--- config.mk ---
export PLATFORM = ihp-sg13g2
export DESIGN_NAME = data_mem_dma_flat
export DESIGN_NICKNAME = d
export VERILOG_FILES = /design/src/rtl/data_mem_dma_if.sv /design/src/rtl/data_mem_dma.sv /design/src/flat_wrapper.sv
export SDC_FILE = /design/constraint.sdc
export NUM_CORES = 1
export LEC_CHECK = 0
export BUFFER_PORTS_ARGS = -buffer_cell sg13g2_buf_2
export CORE_MARGIN = 25
export CORE_UTILIZATION = 59
export CTS_CLUSTER_DIAMETER = 50
export DETAILED_ROUTE_END_ITERATION = 8
export GPL_ROUTABILITY_DRIVEN = 0
export PLACE_DENSITY_LB_ADDON = 0.12
export SETUP_SLACK_MARGIN = 0.02
export SLEW_MARGIN = 20
export SYNTH_ARGS = -nofsm -noshare
export SYNTH_HDL_FRONTEND = slang
export SYNTH_SLANG_ARGS = --single-unit
--- constraint.sdc ---
create_clock -name Clk -period 1.65 [get_ports Clk]
set_input_delay 0 -clock Clk [delete_from_list [all_inputs] [get_ports Clk]]
set_output_delay 0 -clock Clk [all_outputs]
set_load 0.01 [all_outputs]
--- src/rtl/data_mem_dma_if.sv ---
// Data memory port bundle shared by the DMA engine and the memory.
// The DMA drives address/enable/write data; read data comes back combinationally.
interface data_mem_dma_if #(
  parameter int ADDR_W = 5,
  parameter int DATA_W = 8
);
  logic [ADDR_W-1:0] Mem_Address;
  logic              Mem_En;
  logic [DATA_W-1:0] Mem_Data_in;
  logic [DATA_W-1:0] Mem_Data_out;

  modport master (
    output Mem_Address,
    output Mem_En,
    output Mem_Data_in,
    input  Mem_Data_out
  );

  modport slave (
    input  Mem_Address,
    input  Mem_En,
    input  Mem_Data_in,
    output Mem_Data_out
  );
endinterface

--- src/rtl/data_mem_dma.sv ---
// Byte-serial block copy engine for the 32x8 data memory.
// Optional DATA_MEM_DMA_FILL_EN adds a 1-cycle-per-byte fill mode.
module data_mem_dma #(
  parameter int ADDR_W = 5,
  parameter int DATA_W = 8
) (
  input  logic              Clk,
  input  logic              Reset,
  input  logic              Start,
  input  logic [ADDR_W-1:0] Src_addr,
  input  logic [ADDR_W-1:0] Dst_addr,
  input  logic [ADDR_W:0]   Len,
`ifdef DATA_MEM_DMA_FILL_EN
  input  logic              Fill,
  input  logic [DATA_W-1:0] Fill_data,
`endif
  output logic              Busy,
  output logic              Done,
  data_mem_dma_if.master    mem
);

  typedef enum logic [1:0] {
    IDLE,
    READ,
    WRITE,
    DONE
  } state_e;

  localparam logic [ADDR_W:0] MAX_CNT =
    {1'b1, {ADDR_W{1'b0}}};
  localparam logic [ADDR_W:0] ONE_CNT =
    (ADDR_W+1)'(1);

  state_e            state_q, state_d;
  logic [ADDR_W-1:0] src_q, src_d;
  logic [ADDR_W-1:0] dst_q, dst_d;
  logic [ADDR_W:0]   cnt_q, cnt_d;
  logic [DATA_W-1:0] buf_q, buf_d;
  logic [ADDR_W:0]   len_clamp;
  logic              fill_in;
  logic              fill_q;
  logic [DATA_W-1:0] wdata_src;
  logic [ADDR_W-1:0] addr;
  logic              en;
  logic [DATA_W-1:0] wdata;

`ifdef DATA_MEM_DMA_FILL_EN
  logic              fill_d;
  logic [DATA_W-1:0] fdat_q, fdat_d;

  assign fill_in   = Fill;
  assign wdata_src = fill_q ? fdat_q : buf_q;

  always_comb begin
    fill_d = fill_q;
    fdat_d = fdat_q;
    if (state_q == IDLE && Start) begin
      fill_d = Fill;
      fdat_d = Fill_data;
    end
  end

  always_ff @(posedge Clk) begin
    if (Reset) begin
      fill_q <= 1'b0;
      fdat_q <= '0;
    end else begin
      fill_q <= fill_d;
      fdat_q <= fdat_d;
    end
  end
`else
  assign fill_in   = 1'b0;
  assign fill_q    = 1'b0;
  assign wdata_src = buf_q;
`endif

  assign len_clamp = (Len > MAX_CNT) ? MAX_CNT : Len;

  always_comb begin
    state_d = state_q;
    src_d   = src_q;
    dst_d   = dst_q;
    cnt_d   = cnt_q;
    buf_d   = buf_q;
    Busy    = 1'b0;
    Done    = 1'b0;
    addr    = '0;
    en      = 1'b0;
    wdata   = '0;
    unique case (state_q)
      IDLE: begin
        if (Start) begin
          src_d = Src_addr;
          dst_d = Dst_addr;
          cnt_d = len_clamp;
          if (len_clamp == '0)
            state_d = DONE;
          else if (fill_in)
            state_d = WRITE;
          else
            state_d = READ;
        end
      end
      READ: begin
        Busy    = 1'b1;
        addr    = src_q;
        buf_d   = mem.Mem_Data_out;
        src_d   = src_q + ADDR_W'(1);
        state_d = WRITE;
      end
      WRITE: begin
        Busy  = 1'b1;
        addr  = dst_q;
        en    = 1'b1;
        wdata = wdata_src;
        dst_d = dst_q + ADDR_W'(1);
        cnt_d = cnt_q - ONE_CNT;
        if (cnt_q == ONE_CNT)
          state_d = DONE;
        else if (fill_q)
          state_d = WRITE;
        else
          state_d = READ;
      end
      DONE: begin
        Done    = 1'b1;
        state_d = IDLE;
      end
      default: state_d = IDLE;
    endcase
  end

  // Reset in a WRITE cycle must keep the in-flight byte out of memory
  assign mem.Mem_En      = en & ~Reset;
  assign mem.Mem_Address = addr;
  assign mem.Mem_Data_in = wdata;

  always_ff @(posedge Clk) begin
    if (Reset) begin
      state_q <= IDLE;
      src_q   <= '0;
      dst_q   <= '0;
      cnt_q   <= '0;
      buf_q   <= '0;
    end else begin
      state_q <= state_d;
      src_q   <= src_d;
      dst_q   <= dst_d;
      cnt_q   <= cnt_d;
      buf_q   <= buf_d;
    end
  end

endmodule

--- src/flat_wrapper.sv ---
// flat-port wrapper written by rule: the top's interface ports become plain ports
module data_mem_dma_flat 
#(
  parameter int ADDR_W = 5,
  parameter int DATA_W = 8
)
  (Clk, Reset, Start, Src_addr, Dst_addr, Len, Busy, Done, mem_Mem_Address, mem_Mem_En, mem_Mem_Data_in, mem_Mem_Data_out);
  data_mem_dma_if #(.ADDR_W(ADDR_W), .DATA_W(DATA_W)) mem_i ();
  input  logic Clk;
  input  logic Reset;
  input  logic Start;
  input  logic [ADDR_W-1:0] Src_addr;
  input  logic [ADDR_W-1:0] Dst_addr;
  input  logic [ADDR_W:0] Len;
  output logic Busy;
  output logic Done;
  output wire logic [$bits(mem_i.Mem_Address)-1:0] mem_Mem_Address;
  output wire logic [$bits(mem_i.Mem_En)-1:0] mem_Mem_En;
  output wire logic [$bits(mem_i.Mem_Data_in)-1:0] mem_Mem_Data_in;
  input wire logic [$bits(mem_i.Mem_Data_out)-1:0] mem_Mem_Data_out;
  assign mem_Mem_Address = mem_i.Mem_Address;
  assign mem_Mem_En = mem_i.Mem_En;
  assign mem_Mem_Data_in = mem_i.Mem_Data_in;
  assign mem_i.Mem_Data_out = mem_Mem_Data_out;
  data_mem_dma #(.ADDR_W(ADDR_W), .DATA_W(DATA_W)) u_core (.Clk(Clk), .Reset(Reset), .Start(Start), .Src_addr(Src_addr), .Dst_addr(Dst_addr), .Len(Len), .Busy(Busy), .Done(Done), .mem(mem_i));
endmodule
==> results of run 1 <==
-- how the worst max path moves through the flow --
stage,cells after the start,startpoint,slack [ns],end
after floorplan,6,u_core.state_q[1],0.76,u_core.dst_q[4]
after global placement,7,u_core.state_q[1],0.52,u_core.cnt_q[3]
after detailed placement,7,u_core.state_q[1],0.47,u_core.cnt_q[3]
after CTS,6,u_core.state_q[0],0.43,mem_Mem_Address[1]
after global routing,6,u_core.state_q[0],0.28,mem_Mem_Address[1]
final,6,u_core.state_q[0],0.38,mem_Mem_Address[1]
-- registers in the layout (all words and copies together), names as in the netlist --
name	count
u_core.buf_q	8
u_core.cnt_q	6
u_core.dst_q	5
u_core.src_q	5
u_core.state_q	2
-- power groups by stage --
stage	Combinational, mW	Sequential (mW)	Clock, mW
4_1_cts	0.203	0.933	0.263
6_report	0.206	0.934	0.252
5_1_grt	0.231	0.937	0.282
3_3_place_gp	0.184	0.944	0
2_1_floorplan	0.138	0.936	0
3_5_place_dp	0.185	0.945	0
-- synth_stat cells --
master           instances  area [um2]
sg13g2_dfrbpq_1         26        1270
sg13g2_nand2_1          26         189
sg13g2_a21oi_1          24         218
sg13g2_nor2_1           16         116
sg13g2_o21ai_1          16         145
sg13g2_inv_1            14        76.2
sg13g2_and2_1           13         118
sg13g2_a22oi_1           9        97.6
sg13g2_a221oi_1          7         102
sg13g2_nor2b_1           7        63.5
sg13g2_nor3_1            7        63.5
sg13g2_or2_1             7        63.5
sg13g2_buf_1             6        43.5
sg13g2_nand2b_1          4        36.3
sg13g2_and3_1            3        38.1
sg13g2_mux2_1            3        54.4
sg13g2_nand3_1           3        27.2
sg13g2_nor4_1            3        32.7
sg13g2_buf_16            2        90.7
sg13g2_buf_2             2        18.1
sg13g2_buf_4             2        29.0
sg13g2_nand4_1           2        21.8
sg13g2_nor2b_2           2        25.4
sg13g2_or3_1             2        25.4
sg13g2_a21o_1            1        12.7
sg13g2_nand2b_2          1        14.5
sg13g2_nand3b_1          1        12.7
sg13g2_nor2_2            1        10.9
sg13g2_nor4_2            1        21.8
sg13g2_tiehi             1        7.26
-- metrics by stage --
step                utilization (%)  power, mW  cells
floorplan                         -       1.07    237
global placement               73.2       1.13    282
detailed placement             73.2       1.13    282
CTS                            78.6       1.40    300
global route                   78.6       1.45    300
finish                         78.6       1.39    300
-- cell usage in the layout (no fill, tap or decap), types with 4 or more instances in the layout --
cell and n:
sg13g2_o21ai_1 16, sg13g2_nand2_1 26, sg13g2_and2_1 13, sg13g2_nor2b_1 7
sg13g2_buf_4 5, sg13g2_buf_1 15, sg13g2_tiehi 26, sg13g2_dfrbpq_1 26
sg13g2_inv_1 16, sg13g2_a22oi_1 9, sg13g2_or2_1 7, sg13g2_a221oi_1 7
sg13g2_buf_2 42, sg13g2_a21oi_1 24, sg13g2_nor2_1 16, sg13g2_nor3_1 7
sg13g2_nand2b_1 4, sg13g2_dlygate4sd3_1 11
-- per-layer routing --
metal	share of wire, %	vias up
Metal1	-	901
Metal2	55	766
Metal3	41	45
Metal4	4.1	0
Metal5	0	-
-- cell families (layout without fill, tap and decap cells) --
family | after synthesis | count (layout) | synth area share (%)
AND/OR/NAND/NOR | 99 | 99 | 28.9
flip-flops | 26 | 26 | 41.8
AO/OA/AOI/OAI | 57 | 57 | 18.9
multiplexers | 3 | 3 | 1.79
other | 1 | 26 | 0.238
buffers and inverters | 26 | 89 | 8.45
-- area by class of cell --
| class | count | area, um2 | area share (%) |
|---|---|---|---|
| Multi-Input combinational cell | 159 | 1510 | 39.7 |
| Sequential cell | 26 | 1270 | 33.5 |
| Timing Repair Buffer | 68 | 670 | 17.6 |
| Tie cell | 26 | 189 | 4.96 |
| Inverter | 14 | 76.2 | 2.00 |
| Clock buffer | 5 | 72.6 | 1.91 |
| Clock inverter | 2 | 10.9 | 0.286 |
-- worst min-delay path, stage by stage --
cell and delay, ns:
sg13g2_buf_2 0.06, sg13g2_o21ai_1 0.09, sg13g2_a221oi_1 0.06
==> insert_results.sql, run 1 <==
INSERT INTO impl_metrics (metric_group, metric, value, unit) VALUES
('outcome', 'status', 'finished clean', ''),
('drt', 'route.detailed.wl_per_inst', '22.7', 'um'),
('pwr', 'cell_internal_pwr', '1.12', 'mW'),
('placement', 'dp_hpwl', '5170', 'um'),
('global_routing', 'metal4_usage', '0', '%'),
('sta', 'maxSlewHeadroom', '89.4', '%'),
('final_layout', 'fill_cell_count', '239', ''),
('critical_path', 'crit_top_cell', 'sg13g2_buf_1', ''),
('sta', 'finalWorstSetupSlack', '0.383', 'ns'),
('critical_path', 'critPathKind', 'reg -> out', ''),
('sta', 'finalCritPeriodShare', '76.8', '%'),
('global_routing', 'metal3_track_demand_over_resource_in_global_routing', '9.97', '%'),
('drt', 'via_count', '1712', ''),
('global_routing', 'gr_usage_total', '6.58', '%'),
('final_layout', 'layout-drive-gt1-share', '17.3', '%'),
('min_path', 'worstHoldStart', 'Dst_addr[4]', ''),
('sta', 'final-hold-violation-count', '0', ''),
('sta', 'setup_viol_count_final', '0', ''),
('yosys', 'synth.yosys.warnings', '1', ''),
('final_layout', 'syn2layout_area_growth', '24.7', '%'),
('critical_path', 'cp_required', '1.65', 'ns'),
('min_path', 'hold_end', 'u_core.dst_q[4]', ''),
('pwr', 'irDropWorstVdd', '0.00469', 'V'),
('floorplan', 'rows', '18', ''),
('clock_network', 'cts_inserted_buffers', '5', ''),
('drt', 'wl_metal2', '3710', 'um'),
('yosys', 'synthesis.area', '3050', 'um2'),
('critical_path', 'critical_path.reg2reg.startpoint', 'u_core.state_q[1]', ''),
('yosys', 'synth-seq-cells', '26', ''),
('critical_path', 'cpLargestDelayFamily', 'buffers and inverters', ''),
('yosys', 'syn_avg_cell_area', '14.4', 'um2'),
('floorplan', 'core', '4830', 'um2'),
('global_routing', 'busiest_layer', 'Metal2', ''),
('placement', 'place_ws', '0.466', 'ns'),
('clock_network', 'post-cts-setup-buffers', '0', ''),
('pwr', 'netSwitchingFraction', '19.6', '%'),
('floorplan', 'die-height', '122', 'um'),
('floorplan', 'start_util', '63.1', '%'),
('drt', 'dr_wl_metal3', '2810', 'um'),
('final_layout', 'antenna_cells', '0', ''),
('job', 'drv.max_cap_violation_count', '0', ''),
('pwr', 'power.net_switching', '274', 'uW'),
('critical_path', 'rr_worst_depth', '6', ''),
('drt', 'final_antenna_net_count', '0', ''),
('floorplan', 'die_area', '14900', 'um2'),
('floorplan', 'die_x', '122', 'um'),
('critical_path', 'critPathMaxStageDelay', '0.23', 'ns'),
('sta', 'timing_worst_slew_pin_value', '0.267', 'ns'),
('min_path', 'hold-path-cell-count', '3', ''),
('floorplan', 'io_pins', '43', ''),
('drt', 'remaining_drc_errors', '0', ''),
('drt', 'detail_route.iter0.violations', '168', ''),
('yosys', 'post_synth_num_cell_types', '30', ''),
('sta', 'slew_viol_final', '0', ''),
('critical_path', 'critical_path.endpoint_type', 'output port', ''),
('global_routing', 'antenna_violations_before_repair', '0', ''),
('critical_path', 'reg2reg_slack', '0.42', 'ns'),
('critical_path', 'critical_path_peak_fanout', '8', ''),
('pwr', 'leakagePower', '82.0', 'nW'),
('global_routing', 'maximum_number_of_pins_on_one_net_before_global_route_repair', '9', ''),
('pwr', 'p_comb_share', '14.8', '%'),
('global_routing', 'grt_first_pass_wirelength', '10600', 'um'),
('floorplan', 'taps', '0', ''),
('critical_path', 'crit_chain', 'buf_1 -> nor2b_2 -> buf_1 -> a22oi_1 -> inv_1 -> buf_2', ''),
('min_path', 'min_path_type', 'in -> reg', ''),
('pwr', 'power.share.clock', '18.1', '%'),
('critical_path', 'worst_setup_path_start_kind', 'flip-flop', ''),
('sta', 'fanout_violations', '0', ''),
('global_routing', 'grt_pass1_vias', '1737', ''),
('sta', 'hold_ws', '0.0528', 'ns'),
('clock_network', 'cts_tree', 'done', '');
No activity file was read; power rests on OpenSTA's default activity.
==> run 2, diff against run 1 <==
--- a/config.mk
+++ b/config.mk
@@ -7,7 +7,7 @@
 export LEC_CHECK = 0
 export BUFFER_PORTS_ARGS = -buffer_cell sg13g2_buf_2
 export CORE_MARGIN = 25
-export CORE_UTILIZATION = 59
+export CORE_UTILIZATION = 55
 export CTS_CLUSTER_DIAMETER = 50
 export DETAILED_ROUTE_END_ITERATION = 8
 export GPL_ROUTABILITY_DRIVEN = 0
==> constraint.sdc (replaced) <==
create_clock -name Clk -period 1.2 [get_ports Clk]
set_input_delay 0 -clock Clk [delete_from_list [all_inputs] [get_ports Clk]]
set_output_delay 0 -clock Clk [all_outputs]
set_load 0.01 [all_outputs]
==> insert_results.sql, run 2 (synthesized netlist as in run 1, its figures left out) <==
INSERT INTO impl_metrics (metric_group, metric, value, unit) VALUES
('critical_path', 'worst-endpoint-arrival', '1.06', 'ns'),
('sta', 'hold_ws', '0.00920', 'ns'),
('final_layout', 'final_common_cell', 'sg13g2_buf_2', ''),
('global_routing', 'grt_pass1_vias', '1763', ''),
('min_path', 'hold-path-cell-count', '3', ''),
('drt', 'remaining_drc_errors', '0', ''),
('floorplan', 'io_pins', '43', ''),
('global_routing', 'antenna_violations_before_repair', '0', ''),
('outcome', 'status', 'finished clean', ''),
('final_layout', 'leading_cell_types_in_the_layout_fill_and_taps_excluded', 'sg13g2_buf_2 (44), sg13g2_nand2_1 (26), sg13g2_dfrbpq_1 (26), sg13g2_tiehi (26), sg13g2_a21oi_1 (24)', ''),
('drt', 'detail_route.iter0.violations', '113', ''),
('drt', 'drtPass1Iterations', '4', ''),
('global_routing', 'grt.overflow.total', '0', ''),
('global_routing', 'grt_first_pass_wirelength', '10600', 'um'),
('critical_path', 'worstSetupPathDepth', '6', ''),
('floorplan', 'die_x', '124', 'um'),
('placement', 'place_ws', '0.176', 'ns'),
('final_layout', 'fill_cell_count', '271', ''),
('final_layout', 'largest_registers', 'u_core.buf_q x8, u_core.cnt_q x6', ''),
('sta', 'grt_setup_unrepaired', 'false', ''),
('critical_path', 'critPathKind', 'reg -> out', ''),
('drt', 'post_drt_via_cell_ratio', '5.78', ''),
('critical_path', 'critPathMaxStageDelay', '0.21', 'ns'),
('critical_path', 'crit_top_cell', 'sg13g2_buf_1', ''),
('drt', 'route.detailed.wl_per_inst', '21.6', 'um'),
('clock_network', 'cts_tree', 'done', ''),
('sta', 'maxSlewHeadroom', '90.9', '%'),
('final_layout', 'antenna_cells', '0', ''),
('sta', 'finalCritPeriodShare', '88.1', '%'),
('sta', 'period_minus_slack', '1.06', 'ns'),
('floorplan', 'die_area', '15500', 'um2'),
('clock_network', 'cts_inserted_buffers', '5', ''),
('drt', 'final_antenna_net_count', '0', ''),
('clock_network', 'htree_levels', '2', ''),
('clock_network', 'ctsLongestPathBuffers', '2', ''),
('critical_path', 'critical_path.endpoint_type', 'output port', ''),
('global_routing', 'gr_usage_total', '5.96', '%'),
('sta', 'finalClockSkew', '0.00384', 'ns'),
('floorplan', 'taps', '0', ''),
('pwr', 'irDropWorstVdd', '0.00769', 'V'),
('pwr', 'final_total_power', '1.91', 'mW'),
('sta', 'setup_tns', '0', 'ns'),
('sta', 'clock.fmax', '0.946', 'GHz'),
('final_layout', 'final-instance-count-excl-fill', '300', ''),
('floorplan', 'start_util', '57.4', '%'),
('final_layout', 'syn2layout_area_growth', '24.5', '%'),
('floorplan', 'core', '5310', 'um2'),
('sta', 'setup_viol_count_final', '0', ''),
('clock_network', 'cts_sinks', '26', ''),
('critical_path', 'rr_worst_depth', '5', ''),
('clock_network', 'worst_path_clk_slew', '0.05', 'ns'),
('clock_network', 'clk_latency', '0.19', 'ns'),
('sta', 'final-hold-violation-count', '0', ''),
('placement', 'numPlacedInstances', '283', ''),
('pwr', 'leakagePower', '113', 'nW'),
('floorplan', 'rows', '19', ''),
('placement', 'numPortBuffers', '42', ''),
('critical_path', 'slowest_cell_on_the_critical_path', 'sg13g2_dfrbpq_1', ''),
('sta', 'fanout_violations', '0', ''),
('final_layout', 'nets', '327', ''),
('drt', 'via_count', '1734', ''),
('critical_path', 'worst_setup_path_start_kind', 'flip-flop', ''),
('pwr', 'power-per-cell-area', '503', 'nW/um2'),
('job', 'drv.max_cap_violation_count', '0', ''),
('global_routing', 'maximum_number_of_pins_on_one_net_before_global_route_repair', '9', ''),
('critical_path', 'critical_path_peak_fanout', '8', ''),
('placement', 'dp_hpwl', '5180', 'um'),
('clock_network', 'postCtsResizedCells', '0', ''),
('min_path', 'min_path_type', 'in -> reg', ''),
('critical_path', 'cp_required', '1.20', 'ns'),
('critical_path', 'path_buf_inv', '4', ''),
('sta', 'finalWorstSetupSlack', '0.142', 'ns'),
('critical_path', 'cpLargestDelayFamily', 'buffers and inverters', ''),
('floorplan', 'die-height', '124', 'um'),
('critical_path', 'crit_chain', 'buf_1 -> nor2b_2 -> buf_1 -> a22oi_1 -> inv_1 -> buf_2', ''),
('final_layout', 'max_flop_register', 'u_core.buf_q', ''),
('clock_network', 'cts_hold_repair.buffers', '10', ''),
('clock_network', 'root_buffer', 'sg13g2_buf_4', ''),
('sta', 'slew_viol_final', '0', ''),
('sta', 'timing_worst_slew_pin_value', '0.229', 'ns'),
('final_layout', 'layout-drive-gt1-share', '18.0', '%'),
('drt', 'postRouteWirelength', '6490', 'um'),
('clock_network', 'post-cts-setup-buffers', '0', ''),
('final_layout', 'largest_register_ffs', '8', '');
## run 2: per-layer routing
| metal | track usage [%] | share of wire, % | wire length [um] | vias to the layer above |
|---|---|---|---|---|
| Metal5 | 0 | 0 | 0 | - |
| Metal2 | 14.7 | 51 | 3310 | 795 |
| Metal1 | - | - | - | 898 |
| Metal3 | 9.71 | 45 | 2950 | 41 |
| Metal4 | 0 | 3.6 | 236 | 0 |
## run 2: layout make-up
type | instances | area, um2 | share of cell area (%)
inverter | 14 | 76.2 | 2.01
multi-input combinational | 159 | 1510 | 39.8
timing repair buffer | 68 | 664 | 17.5
clock buffer | 5 | 72.6 | 1.91
tie | 26 | 189 | 4.97
sequential | 26 | 1270 | 33.6
clock inverter | 2 | 10.9 | 0.287
## run 2: worst min-delay path: stages
cell and delay, ns:
sg13g2_buf_2 0.06, sg13g2_nand2_1 0.04, sg13g2_a221oi_1 0.06
## run 2: power by group
part | internal, mW | total, mW | switching [mW]
registers | 1.25 | 1.29 | 0.0401
logic | 0.134 | 0.280 | 0.146
clock network | 0.159 | 0.343 | 0.184
## run 2: through the flow
stage | cell area [um2] | utilization (%)
floorplan | 3230 | -
global placement | 3550 | 66.8
detailed placement | 3550 | 66.8
CTS | 3800 | 71.5
global route | 3800 | 71.5
finish | 3800 | 71.5
## run 2: path summary, 6_finish.rpt
| check | from | end | slack (ns) |
|---|---|---|---|
| hold reg to reg | u_core.buf_q[6] | u_core.buf_q[6] | 0.30 |
| setup / recovery | u_core.state_q[1] | mem_Mem_Address[1] | 0.14 |
| hold / removal | Dst_addr[0] | u_core.dst_q[0] | 0.009 |
| setup reg to reg | u_core.state_q[0] | u_core.src_q[1] | 0.15 |
